==> src/rtl/decoder38_scan_ctrl.sv <==
// ---------------------------------------------------------------------------
// decoder38_scan_ctrl
//   Drives the enable pins and select address of an external 3-to-8 decoder
//   ('138 style) so that the channels enabled in a mask are selected in turn.
//   Each channel is held for a programmable number of cycles (dwell).
//
//   Optional feature: define SCAN_BLANK_EN to insert one decoder-disabled
//   BLANK cycle between consecutive channels. Without it, the decoder stays
//   enabled and A changes on the cycle right after ch_done.
//
// Parameters
//   DWELL_W : width of the dwell count
//   CONT    : 1 = continuous scanning, 0 = one frame per start
//
// Ports
//   clk        in   clock, rising edge
//   rst        in   asynchronous active-high reset
//   start      in   scan request, sampled in IDLE
//   stop       in   stop request, honoured at end of the current channel
//   mask[7:0]  in   channel enable mask (bit n = channel n scanned)
//   dwell      in   cycles per channel (0 behaves as 1)
//   S1         out  decoder enable, active high
//   S2, S3     out  decoder enables, active low
//   A[2:0]     out  decoder select address
//   busy       out  high whenever not IDLE
//   ch_done    out  pulse on the last dwell cycle of each channel
//   frame_done out  pulse with ch_done of the highest enabled channel
// ---------------------------------------------------------------------------
module decoder38_scan_ctrl #(
  parameter int DWELL_W = 8,
  parameter int CONT    = 1
) (
  input  logic               clk,
  input  logic               rst,
  input  logic               start,
  input  logic               stop,
  input  logic [7:0]         mask,
  input  logic [DWELL_W-1:0] dwell,
  output logic               S1,
  output logic               S2,
  output logic               S3,
  output logic [2:0]         A,
  output logic               busy,
  output logic               ch_done,
  output logic               frame_done
);

`ifdef SCAN_BLANK_EN
  typedef enum logic [1:0] {IDLE, DWELL, BLANK} state_t;
`else
  typedef enum logic [1:0] {IDLE, DWELL} state_t;
`endif

  state_t             state, state_n;
  logic [2:0]         a_q, a_n;
  logic [DWELL_W-1:0] cnt, cnt_n;
  logic [7:0]         mask_l, mask_l_n;
  logic [DWELL_W-1:0] dwell_l, dwell_l_n;
  logic               stop_pend, stop_pend_n;
  logic [2:0]         nxt;
`ifdef SCAN_BLANK_EN
  logic [2:0]         a_nxt, a_nxt_n;
`endif

  logic stop_eff, last, frame_end, in_dwell;

  function automatic logic [2:0] lowest_ch(input logic [7:0] m);
    lowest_ch = 3'd0;
    for (int i = 7; i >= 0; i--)
      if (m[i]) lowest_ch = 3'(i);
  endfunction

  function automatic logic [2:0] highest_ch(input logic [7:0] m);
    highest_ch = 3'd0;
    for (int i = 0; i < 8; i++)
      if (m[i]) highest_ch = 3'(i);
  endfunction

  // Priority search upward from the current channel; the 3-bit add wraps
  // 7->0, and k=8 lands back on the current channel (single-channel mask).
  function automatic logic [2:0] next_ch(input logic [2:0] a, input logic [7:0] m);
    logic [2:0] idx;
    logic       found;
    next_ch = a;
    found   = 1'b0;
    for (int k = 1; k <= 8; k++) begin
      idx = a + 3'(k);
      if (!found && m[idx]) begin
        next_ch = idx;
        found   = 1'b1;
      end
    end
  endfunction

  function automatic logic [DWELL_W-1:0] load_cnt(input logic [DWELL_W-1:0] d);
    load_cnt = (d == '0) ? DWELL_W'(1) : d;
  endfunction

  assign in_dwell  = (state == DWELL);
  assign stop_eff  = stop_pend | stop;
  assign last      = (cnt == DWELL_W'(1));
  assign frame_end = (a_q == highest_ch(mask_l));

  always_comb begin
    state_n     = state;
    a_n         = a_q;
    cnt_n       = cnt;
    mask_l_n    = mask_l;
    dwell_l_n   = dwell_l;
    stop_pend_n = stop_pend;
    nxt         = a_q;
`ifdef SCAN_BLANK_EN
    a_nxt_n     = a_nxt;
`endif
    case (state)
      IDLE: begin
        a_n         = 3'd0;
        stop_pend_n = 1'b0;
        if (start && !stop && (mask != 8'd0)) begin
          mask_l_n  = mask;
          dwell_l_n = dwell;
          a_n       = lowest_ch(mask);
          cnt_n     = load_cnt(dwell);
          state_n   = DWELL;
        end
      end
      DWELL: begin
        stop_pend_n = stop_eff;
        if (!last) begin
          cnt_n = cnt - DWELL_W'(1);
        end else if (stop_eff) begin
          state_n     = IDLE;
          a_n         = 3'd0;
          stop_pend_n = 1'b0;
        end else begin
          if (frame_end) begin
            // Frame boundary: new mask/dwell take effect only here.
            mask_l_n  = mask;
            dwell_l_n = dwell;
            nxt       = lowest_ch(mask);
            cnt_n     = load_cnt(dwell);
          end else begin
            nxt   = next_ch(a_q, mask_l);
            cnt_n = load_cnt(dwell_l);
          end
          if (frame_end && ((CONT == 0) || (mask == 8'd0))) begin
            state_n = IDLE;
            a_n     = 3'd0;
          end else begin
`ifdef SCAN_BLANK_EN
            // A keeps the finished channel through the blank cycle.
            state_n = BLANK;
            a_nxt_n = nxt;
`else
            a_n     = nxt;
`endif
          end
        end
      end
`ifdef SCAN_BLANK_EN
      BLANK: begin
        a_n     = a_nxt;
        state_n = DWELL;
      end
`endif
      default: begin
        state_n = IDLE;
        a_n     = 3'd0;
      end
    endcase
  end

  always_ff @(posedge clk or posedge rst) begin
    if (rst) begin
      state     <= IDLE;
      a_q       <= 3'd0;
      cnt       <= '0;
      mask_l    <= 8'd0;
      dwell_l   <= '0;
      stop_pend <= 1'b0;
`ifdef SCAN_BLANK_EN
      a_nxt     <= 3'd0;
`endif
    end else begin
      state     <= state_n;
      a_q       <= a_n;
      cnt       <= cnt_n;
      mask_l    <= mask_l_n;
      dwell_l   <= dwell_l_n;
      stop_pend <= stop_pend_n;
`ifdef SCAN_BLANK_EN
      a_nxt     <= a_nxt_n;
`endif
    end
  end

  assign S1         = in_dwell;
  assign S2         = ~in_dwell;
  assign S3         = ~in_dwell;
  assign A          = a_q;
  assign busy       = (state != IDLE);
  assign ch_done    = in_dwell && last;
  assign frame_done = in_dwell && last && frame_end;

endmodule
==> config.mk <==
export PLATFORM = ihp-sg13g2
export DESIGN_NAME = decoder38_scan_ctrl
export DESIGN_NICKNAME = d
export VERILOG_FILES = /design/src/rtl/decoder38_scan_ctrl.sv
export SDC_FILE = /design/constraint.sdc
export NUM_CORES = 1
export LEC_CHECK = 0
export BUFFER_PORTS_ARGS = -buffer_cell sg13g2_buf_1
export CAP_MARGIN = 10
export CORE_UTILIZATION = 47
export DETAILED_ROUTE_END_ITERATION = 8
export PLACE_DENSITY_LB_ADDON = 0.05
export SLEW_MARGIN = 10
export SYNTH_ARGS = -nofsm -noshare
export SYNTH_HDL_FRONTEND = slang
export SYNTH_SLANG_ARGS = --single-unit
==> constraint.sdc <==
create_clock -name clk -period 2.2 [get_ports clk]
set_input_delay 0.44 -clock clk [delete_from_list [all_inputs] [get_ports clk]]
set_output_delay 0.44 -clock clk [all_outputs]
set_load 0.03 [all_outputs]
==> results of run 1 <==
kinds of logic (layout without fill, tap and decap cells):
kind of cell	Yosys count	in the layout	synth area share, %
AO/OA/AOI/OAI	72	72	15.1
XOR/XNOR	4	4	1.25
buffers and inverters	35	86	7.13
flip-flops	29	29	30.7
multiplexers	49	49	22.9
AND/OR/NAND/NOR	117	117	22.9
report_power, final:
group | switching [mW] | internal (mW)
registers | 0.160 | 1.05
logic | 1.10 | 1.00
clock network | 0.131 | 0.153
layer usage:
metal	track usage (%)	share of wire, %
Metal2	15.5	46
Metal3	13.8	53
Metal4	0	0.89
Metal5	0	0.055
Yosys cell counts:
library cell / n / area [um^2]
nand2b_1: 14 / 127
buf_4: 4 / 58.1
nor4_1: 4 / 43.5
nand2_1: 15 / 109
dfrbpq_1: 29 / 1420
a21oi_1: 30 / 272
mux2_1: 34 / 617
and3_2: 1 / 12.7
nand3b_1: 1 / 12.7
buf_2: 5 / 45.4
mux4_1: 8 / 305
nor4_2: 1 / 21.8
nor3_2: 1 / 16.3
nand2_2: 1 / 10.9
nand3_1: 13 / 118
mux2_2: 7 / 140
a21o_1: 1 / 12.7
or3_1: 2 / 25.4
and3_1: 1 / 12.7
nand4_1: 1 / 10.9
buf_16: 1 / 45.4
a22oi_1: 3 / 32.5
xnor2_1: 4 / 58.1
or2_1: 11 / 99.8
or4_1: 2 / 29.0
nor3_1: 16 / 145
and4_1: 1 / 14.5
inv_1: 18 / 98.0
nor2b_1: 6 / 54.4
and2_1: 5 / 45.4
nor2_1: 21 / 152
a221oi_1: 7 / 102
buf_1: 5 / 36.3
o21ai_1: 31 / 281
buf_8: 2 / 47.2
state kept, by name (all words and copies together) (netlist names):
register and cells:
cnt 8, mask_l 8, state 1, dwell_l 8
A 3, stop_pend 1
worst min path at each step:
stage                                       from                endpoint  slack, ns
after floorplan           dwell_l[0]$_DFFE_PP0P_  dwell_l[0]$_DFFE_PP0P_       0.30
after global placement    dwell_l[0]$_DFFE_PP0P_  dwell_l[0]$_DFFE_PP0P_       0.32
after detailed placement  dwell_l[0]$_DFFE_PP0P_  dwell_l[0]$_DFFE_PP0P_       0.32
after CTS                 dwell_l[0]$_DFFE_PP0P_  dwell_l[0]$_DFFE_PP0P_       0.33
after global routing      dwell_l[0]$_DFFE_PP0P_  dwell_l[0]$_DFFE_PP0P_       0.35
final                     dwell_l[0]$_DFFE_PP0P_  dwell_l[0]$_DFFE_PP0P_       0.33
metrics by stage:
step	hold WS (ns)	cell area (um^2)	cells	utilization (%)	total power, mW
final	0.329	4980	357	53.3	3.59
after global routing	0.348	4980	357	53.3	3.86
after CTS	0.334	4980	357	53.3	3.58
after detailed placement	0.320	4830	345	51.7	3.28
after global placement	0.319	4830	345	51.7	3.29
after floorplan	0.299	4630	306	-	2.91
area by class of cell:
cell class | instances | area [um^2]
Fill cell | 551 | 4370
Inverter | 18 | 98.0
Timing Repair Buffer | 56 | 432
Sequential cell | 29 | 1420
Clock buffer | 9 | 131
Multi-Input combinational cell | 242 | 2880
Clock inverter | 3 | 16.3
worst max-delay path: cells and delay by family, from the launching register on:
family | cells | cell delay (ns)
AND/OR/NAND/NOR | 6 | 0.74
flip-flops | 1 | 0.18
buffers and inverters | 2 | 0.34
==> results.cfg, run 1 <==
[worst_setup_path]
reg2reg_depth = 9
cp_slowest_cell = and3_2
cp_data_arrival_time_ns = 1.49
worst_setup_path_end_kind = output port
timing.reg2reg.setup_slack_ns = 0.38
critical_path.most_common_cell = nand3_1
cp_cell_sequence = buf_1 -> nor3_1 -> nand3_1 -> nand3_1 -> and3_2 -> nand3_1 -> nor2_1 -> buf_1
max_stage_delay_ns = 0.19
start_kind = register
worst_r2r_startpoint = A[2]$_DFFE_PP0P_
setup.worst_path.class = register to output port
cp-startpoint = A[2]$_DFFE_PP0P_
path_max_fanout = 7
crit_required_ns = 1.76
r2r-end = dwell_l[2]$_DFFE_PP0P_
cp-endpoint = frame_done

[sta]
report.final.slew_viol_count = 0
number_of_max_fanout_violations_in_the_final_report = 0
finalCritPeriodShare_pct = 87.7
totalNegativeSetupSlack_ns = 0
worst-slew-pin-transition_ns = 0.503
number_of_hold_slack_violations_in_the_final_timing_report = 0
timing.final.setup_violations = 0
fin_crit_ns = 1.93
worst_slew_margin_rel_pct = 79.9
unrepaired_setup_endpoints_after_global_routing = no
fin_ws_ns = 0.270
skew_ns = 0.00666
maxClockFrequency_mhz = 518

[global_routing]
antenna_found_initial = 0
gr-usage-all-layers_pct = 7.30
grt_start_max_net_pins = 9
first_pass_grt_wire_length_um = 14900
grt.overflow.total = 0
grt_pass1_vias = 2511

[drt]
wl_metal3_um = 4820
finalWirelength_um = 9130
drcViolationCount = 0
detailroute.wirelength.metal4_um = 81
route.antenna.remaining_nets = 0
drt_first_iter_violations = 130
firstDrtPassIters = 4
metal2Wirelength_um = 4220
avgViaCountPerCell = 6.65
detailroute.via_count = 2374
wire_per_inst_um = 25.6

[cells_and_area]
num_antenna_cells = 0
num-nets-final = 376
commonest_cells_after_routing_fill_and_taps_aside = 53 x buf_1, 34 x mux2_1, 31 x o21ai_1, 30 x a21oi_1, 29 x dfrbpq_1
final_layout_size_suffix_gt1_share_pct = 6.44
final_common_cell = buf_1
syn_to_final_growth_pct = 7.48

[synth]
postSynthRegisterBits = 29
yosysUniqueCellTypes = 35
syn-instance-count = 306
synthesis.yosys.warnings = 1
synth-seq-area-share_pct = 30.7
postSynthNetCount = 326
syn-cell-area_um2 = 4630
synthesized_area_per_cell_um2 = 15.1

[power_and_ir_drop]
cellLeakagePower_nw = 292
p_per_area_nw_per_um2 = 722
max-vdd-ir-drop_mv = 10.5

[clock_tree]
tritoncts_clock_tree = done
cts-buffers-inserted = 9
cell_at_the_root_of_the_clock_tree = buf_4
worst_skew_pair.late_latency_ns = 0.23
clk_path_buf_depth = 2
hold_buffers = 0
total_clock_sinks = 29
clkSlewWorstSetupHoldPaths_ns = 0.04
total_number_of_h_tree_levels = 3
cts.repair_timing.setup_buffer_count = 0
post_cts_resized = 0

[die]
initial_core_util_pct = 49.6
num_tap_cells = 0
fp.dieH_um = 134
core-area_um2 = 9340
ios = 29
design.die.area_um2 = 18000
dieWidth_um = 134
fp-row-count = 25

[place]
post-dp-hpwl_um = 7260
dp_worst_setup_slack_ns = 0.344
routabilityCongestion = 0.501
port_buffers = 28

[worst_hold_path]
min_path_cells = 1
worstHoldPathType = register to register

[run]
cap_viol_max_count = 0

[run_status]
status = finished clean
Power figures use the tool's default switching activity.
==> run 2, diff against run 1 <==
Settings changed: ABC_AREA from default to 1.
==> run 2 against run 1 <==
Effect of this change:
- global-route usage grew 0.16 points
- fmax grew 0.57%
- combinational power fell by 12%
- critical endpoint is now A[0]$_DFFE_PP0P_
- highest routed layer unchanged
==> results.cfg, run 2 <==
[run_status]
status = finished clean

[sta]
maxClockFrequency_mhz = 521
unrepaired_setup_endpoints_after_global_routing = no
worst_slew_margin_rel_pct = 83.8
skew_ns = 0.00597
report.final.slew_viol_count = 0
number_of_max_fanout_violations_in_the_final_report = 0
timing.final.setup_violations = 0
worst-slew-pin-transition_ns = 0.406
number_of_hold_slack_violations_in_the_final_timing_report = 0
fin_crit_ns = 1.92
totalNegativeSetupSlack_ns = 0
finalCritPeriodShare_pct = 87.2

[worst_setup_path]
setup.worst_path.class = register to register
start_kind = register
cp_data_arrival_time_ns = 2.03
path_max_fanout = 8
reg2reg_depth = 15
crit_required_ns = 2.31
cp-startpoint = A[1]$_DFFE_PP0P_
worst_r2r_startpoint = A[1]$_DFFE_PP0P_
r2r-end = A[0]$_DFFE_PP0P_
timing.reg2reg.setup_slack_ns = 0.28
worst_setup_path_end_kind = register
cp-endpoint = A[0]$_DFFE_PP0P_

[worst_hold_path]
holdCritStartpoint = cnt[5]$_DFFE_PP0P_
worstHoldPathType = register to register

[drt]
route.antenna.remaining_nets = 0
wire_per_inst_um = 20.1
detailroute.via_count = 2632
avgViaCountPerCell = 5.82
finalWirelength_um = 9100
drcViolationCount = 0
drt_first_iter_violations = 133
wl_metal3_um = 3470
firstDrtPassIters = 4
metal2Wirelength_um = 5290
detailroute.wirelength.metal4_um = 319

[clock_tree]
worst_skew_pair.late_latency_ns = 0.22
total_number_of_h_tree_levels = 3
tritoncts_clock_tree = done
post_cts_resized = 0
cts.repair_timing.setup_buffer_count = 0
hold_buffers = 0
clkSlewWorstSetupHoldPaths_ns = 0.04
clk_path_buf_depth = 2
total_clock_sinks = 29
cts-buffers-inserted = 9
cell_at_the_root_of_the_clock_tree = buf_4

[power_and_ir_drop]
max-vdd-ir-drop_mv = 6.24
p_per_area_nw_per_um2 = 686
cellLeakagePower_nw = 286

[global_routing]
antenna_found_initial = 0
grt_start_max_net_pins = 9
gr-usage-all-layers_pct = 7.47
first_pass_grt_wire_length_um = 15100
grt_pass1_vias = 2608
grt.overflow.total = 0

[die]
fp-row-count = 25
num_tap_cells = 0
dieWidth_um = 134
initial_core_util_pct = 49.4
design.die.area_um2 = 17900
ios = 29
fp.dieH_um = 134
core-area_um2 = 9300

[synth]
synthesis.yosys.warnings = 1
synthTopCellsByCount = 114 x nand2_1, 55 x inv_1, 38 x o21ai_1
yosysUniqueCellTypes = 31
synthesized_area_per_cell_um2 = 11.2
postSynthNetCount = 430
synthFlopType = dfrbpq_1
syn-instance-count = 410
postSynthRegisterBits = 29
syn-cell-area_um2 = 4590
yosys-top-cells-area = dfrbpq_1 31%, nand2_1 18%, o21ai_1 7.5%
yosys.area.top_type = dfrbpq_1
synth-seq-area-share_pct = 30.9
synth_top_area_share_pct = 30.9
synth_most_common_cell = nand2_1

[cells_and_area]
num-nets-final = 471
layout_top_registers = cnt: 8 flops, dwell_l: 8 flops, mask_l: 8 flops
commonest_cells_after_routing_fill_and_taps_aside = 114 x nand2_1, 58 x inv_1, 45 x buf_1, 38 x o21ai_1, 32 x nor2_1
fillers = 594
final_common_cell = nand2_1
final_cell_area_um2 = 4890
final_cell_utilization_of_the_core_pct = 52.6
syn_to_final_growth_pct = 6.48
num_antenna_cells = 0
final_layout_size_suffix_gt1_share_pct = 6.86

[run]
cap_viol_max_count = 0

[place]
dpl-instance-area_um2 = 4740
routabilityCongestion = 0.484
port_buffers = 28
post-dp-hpwl_um = 7480
run 2: where the power goes:
group	internal [mW]	switching, mW
clock network	0.154	0.140
logic	0.654	1.18
registers	1.07	0.151
run 2: kinds of logic after synthesis:
family / count (synthesis) / share of synthesized area, %
multiplexers: 2 / 0.790
AND/OR/NAND/NOR: 224 / 40.0
XOR/XNOR: 7 / 2.21
flip-flops: 29 / 30.9
AO/OA/AOI/OAI: 73 / 14.7
buffers and inverters: 75 / 11.3
run 2: worst min path at each step:
stage	to	slack (ns)	depth (start not counted)
5_1_grt	dwell_l[3]$_DFFE_PP0P_	0.34	2
6_report	cnt[5]$_DFFE_PP0P_	0.32	2
2_1_floorplan	cnt[5]$_DFFE_PP0P_	0.29	2
3_3_place_gp	dwell_l[0]$_DFFE_PP0P_	0.31	1
3_5_place_dp	dwell_l[7]$_DFFE_PP0P_	0.31	2
4_1_cts	cnt[5]$_DFFE_PP0P_	0.32	2
run 2: layer usage:
layer | vias up | part of all wire (%) | GRT usage, %
Metal1 | 1406 | - | -
Metal2 | 1165 | 58 | 20.8
Metal3 | 58 | 38 | 10.3
Metal4 | 3 | 3.5 | 0.105
Metal5 | - | 0.21 | 0
run 2: final cells by class:
cell class | count | area [um^2] | area share (%)
Sequential cell | 29 | 1420 | 29.1
Clock inverter | 3 | 16.3 | 0.334
Clock buffer | 9 | 131 | 2.67
Timing Repair Buffer | 46 | 336 | 6.86
Multi-Input combinational cell | 306 | 2650 | 54.2
Inverter | 59 | 336 | 6.86
run 2: metrics by stage:
step           setup WS (ns)  hold slack, ns  std cells  power, mW
3_5_place_dp           0.305           0.311        440       3.07
3_3_place_gp           0.277           0.309        440       3.07
2_1_floorplan          0.483           0.288        410       2.69
4_1_cts                0.277           0.323        452       3.37
6_report               0.281           0.322        452       3.36
5_1_grt               0.0462           0.336        452       3.68
run 2: worst max-delay path, stage by stage (launching register included):
cell	delay (ns)
dfrbpq_1	0.30
xnor2_1	0.39
nand2_1	0.12
nand2_1	0.09
nor2_1	0.07
a21oi_1	0.17
nand2_2	0.10
nor2_2	0.07
inv_2	0.04
nand3_1	0.07
nor2_2	0.05
nor2_2	0.08
inv_2	0.06
nor2b_2	0.06
nand2b_1	0.07
nand2_1	0.05
==> run 3, diff against run 2 <==
Settings changed: PLACE_DENSITY from default to 0.77, PLACE_DENSITY_LB_ADDON 0.05 to default, SKIP_LAST_GASP from default to 1.
==> run 3 against run 2 <==
Effect of this change:
- setup slack lost 0.0084 ns
- combinational power is essentially flat
- clock skew is essentially flat
- sequential cell count is the same
- fmax shrank 0.43%
- clock-buffer cell count is the same
- largest cell class unchanged
==> results.cfg, run 3 (synthesized netlist as in run 2, its figures left out) <==
[die]
core-area_um2 = 9300
fp.dieH_um = 134
num_tap_cells = 0
fp-row-count = 25
design.die.area_um2 = 17900
dieWidth_um = 134
initial_core_util_pct = 49.4
ios = 29

[cells_and_area]
num_antenna_cells = 0
final_common_cell = nand2_1
layout_top_registers = cnt: 8 flops, dwell_l: 8 flops, mask_l: 8 flops
layout.area.seq_um2 = 1420
fillers = 579
num-nets-final = 471
commonest_cells_after_routing_fill_and_taps_aside = 114 x nand2_1, 58 x inv_1, 43 x buf_1, 38 x o21ai_1, 32 x nor2_1
syn_to_final_growth_pct = 6.56
final_layout_size_suffix_gt1_share_pct = 7.30
multi_input_area_um2 = 2650

[place]
post-dp-hpwl_um = 7210
port_buffers = 28
routabilityCongestion = 0.511

[drt]
detailroute.wirelength.metal4_um = 451
wl_metal3_um = 3540
highest-signal-layer = Metal4
firstDrtPassIters = 4
metal2Wirelength_um = 4860
drt_first_iter_violations = 200
finalWirelength_um = 8850
avgViaCountPerCell = 5.83
route.antenna.remaining_nets = 0
wire_per_inst_um = 19.6
drcViolationCount = 0
detailroute.via_count = 2633

[sta]
number_of_max_fanout_violations_in_the_final_report = 0
skew_ns = 0.00574
maxClockFrequency_mhz = 519
worst-slew-pin-transition_ns = 0.325
finalCritPeriodShare_pct = 87.6
report.final.slew_viol_count = 0
totalNegativeSetupSlack_ns = 0
unrepaired_setup_endpoints_after_global_routing = no
fin_hold_ws_ns = 0.326
worst_slew_margin_rel_pct = 87.0
fin_crit_ns = 1.93
number_of_hold_slack_violations_in_the_final_timing_report = 0
timing.final.setup_violations = 0

[worst_setup_path]
crit_required_ns = 2.30
path_max_fanout = 7
max_stage_delay_ns = 0.28
critical_path_buf_inv_count = 3
start_kind = register
cp_data_arrival_time_ns = 2.03
critical_path.most_common_cell = nor2_2
cp_slowest_cell = xor2_1
setup.worst_path.class = register to register
reg2reg_depth = 18
cp-startpoint = A[1]$_DFFE_PP0P_
cp_cell_sequence = buf_2 -> xor2_1 -> nand2_1 -> nand2_2 -> nor2_2 -> nor2_2 -> nand2_2 -> nor2b_2 -> nand2_2 -> nor2_2 -> inv_2 -> nand3_1 -> nor2_2 -> nor2_2 -> inv_2 -> nor2b_2 -> nand2b_1 -> nand2_1
critical_path_depth = 18
worst_setup_path_end_kind = register
timing.reg2reg.setup_slack_ns = 0.27
critPathTopFamily = simple AND/OR/NAND/NOR gates
worst_r2r_startpoint = A[1]$_DFFE_PP0P_

[clock_tree]
clk_path_buf_depth = 2
clkSlewWorstSetupHoldPaths_ns = 0.04
worst_skew_pair.late_latency_ns = 0.22
cts-buffers-inserted = 9
tritoncts_clock_tree = done
total_number_of_h_tree_levels = 3
cell_at_the_root_of_the_clock_tree = buf_4
hold_buffers = 0
post_cts_resized = 0
total_clock_sinks = 29
cts.repair_timing.setup_buffer_count = 0

[power_and_ir_drop]
report.power.total_mw = 3.36
p_per_area_nw_per_um2 = 686
cellLeakagePower_nw = 288
max-vdd-ir-drop_mv = 6.89

[worst_hold_path]
min_path_cells = 1
worstHoldPathType = register to register
holdCritStartpoint = dwell_l[0]$_DFFE_PP0P_

[run_status]
status = finished clean

[global_routing]
grt_start_max_net_pins = 9
grt.overflow.total = 0
antenna_found_initial = 0
gr-usage-all-layers_pct = 7.21
grt_pass1_vias = 2592
first_pass_grt_wire_length_um = 14800

[run]
cap_viol_max_count = 0
-- run 3: changes by cell type in the layout (fill, tap and decap cells not counted) --
cell,change
buf_1,-2
buf_2,+2
-- run 3: final cells by class --
class	count	area share, %
multi-input cells	306	54.2
inverters	59	6.86
flip-flops and latches	29	29.0
repair buffers	46	6.93
clock buffers	9	2.67
clock inverters	3	0.334
-- run 3: final timing paths --
check | to
hold / removal | dwell_l[0]$_DFFE_PP0P_
setup reg to reg | A[0]$_DFFE_PP0P_
hold reg to reg | dwell_l[0]$_DFFE_PP0P_
max in group asynchronous | cnt[2]$_DFFE_PP0P_
setup / recovery | A[0]$_DFFE_PP0P_
min in group asynchronous | dwell_l[5]$_DFFE_PP0P_
-- run 3: metal layers --
layer   track usage [%]  vias up
Metal3             10.4       83
Metal4           0.0788        0
Metal2             19.4     1142
Metal1                -     1408
Metal5                0        -
-- run 3: power by group --
group / total (mW) / internal, mW / switching [mW]
clock network: 0.286 / 0.153 / 0.133
registers: 1.23 / 1.08 / 0.151
logic: 1.85 / 0.656 / 1.19
total: 3.36 / 1.88 / 1.47
-- run 3: stage by stage --
stage | setup WS (ns) | utilization [%] | cells | cell area [um^2]
floorplan | 0.483 | - | 410 | 4590
global placement | 0.386 | 51.0 | 440 | 4750
detailed placement | 0.286 | 51.0 | 440 | 4750
CTS | 0.275 | 52.6 | 452 | 4890
global route | 0.0479 | 52.6 | 452 | 4890
finish | 0.272 | 52.6 | 452 | 4890
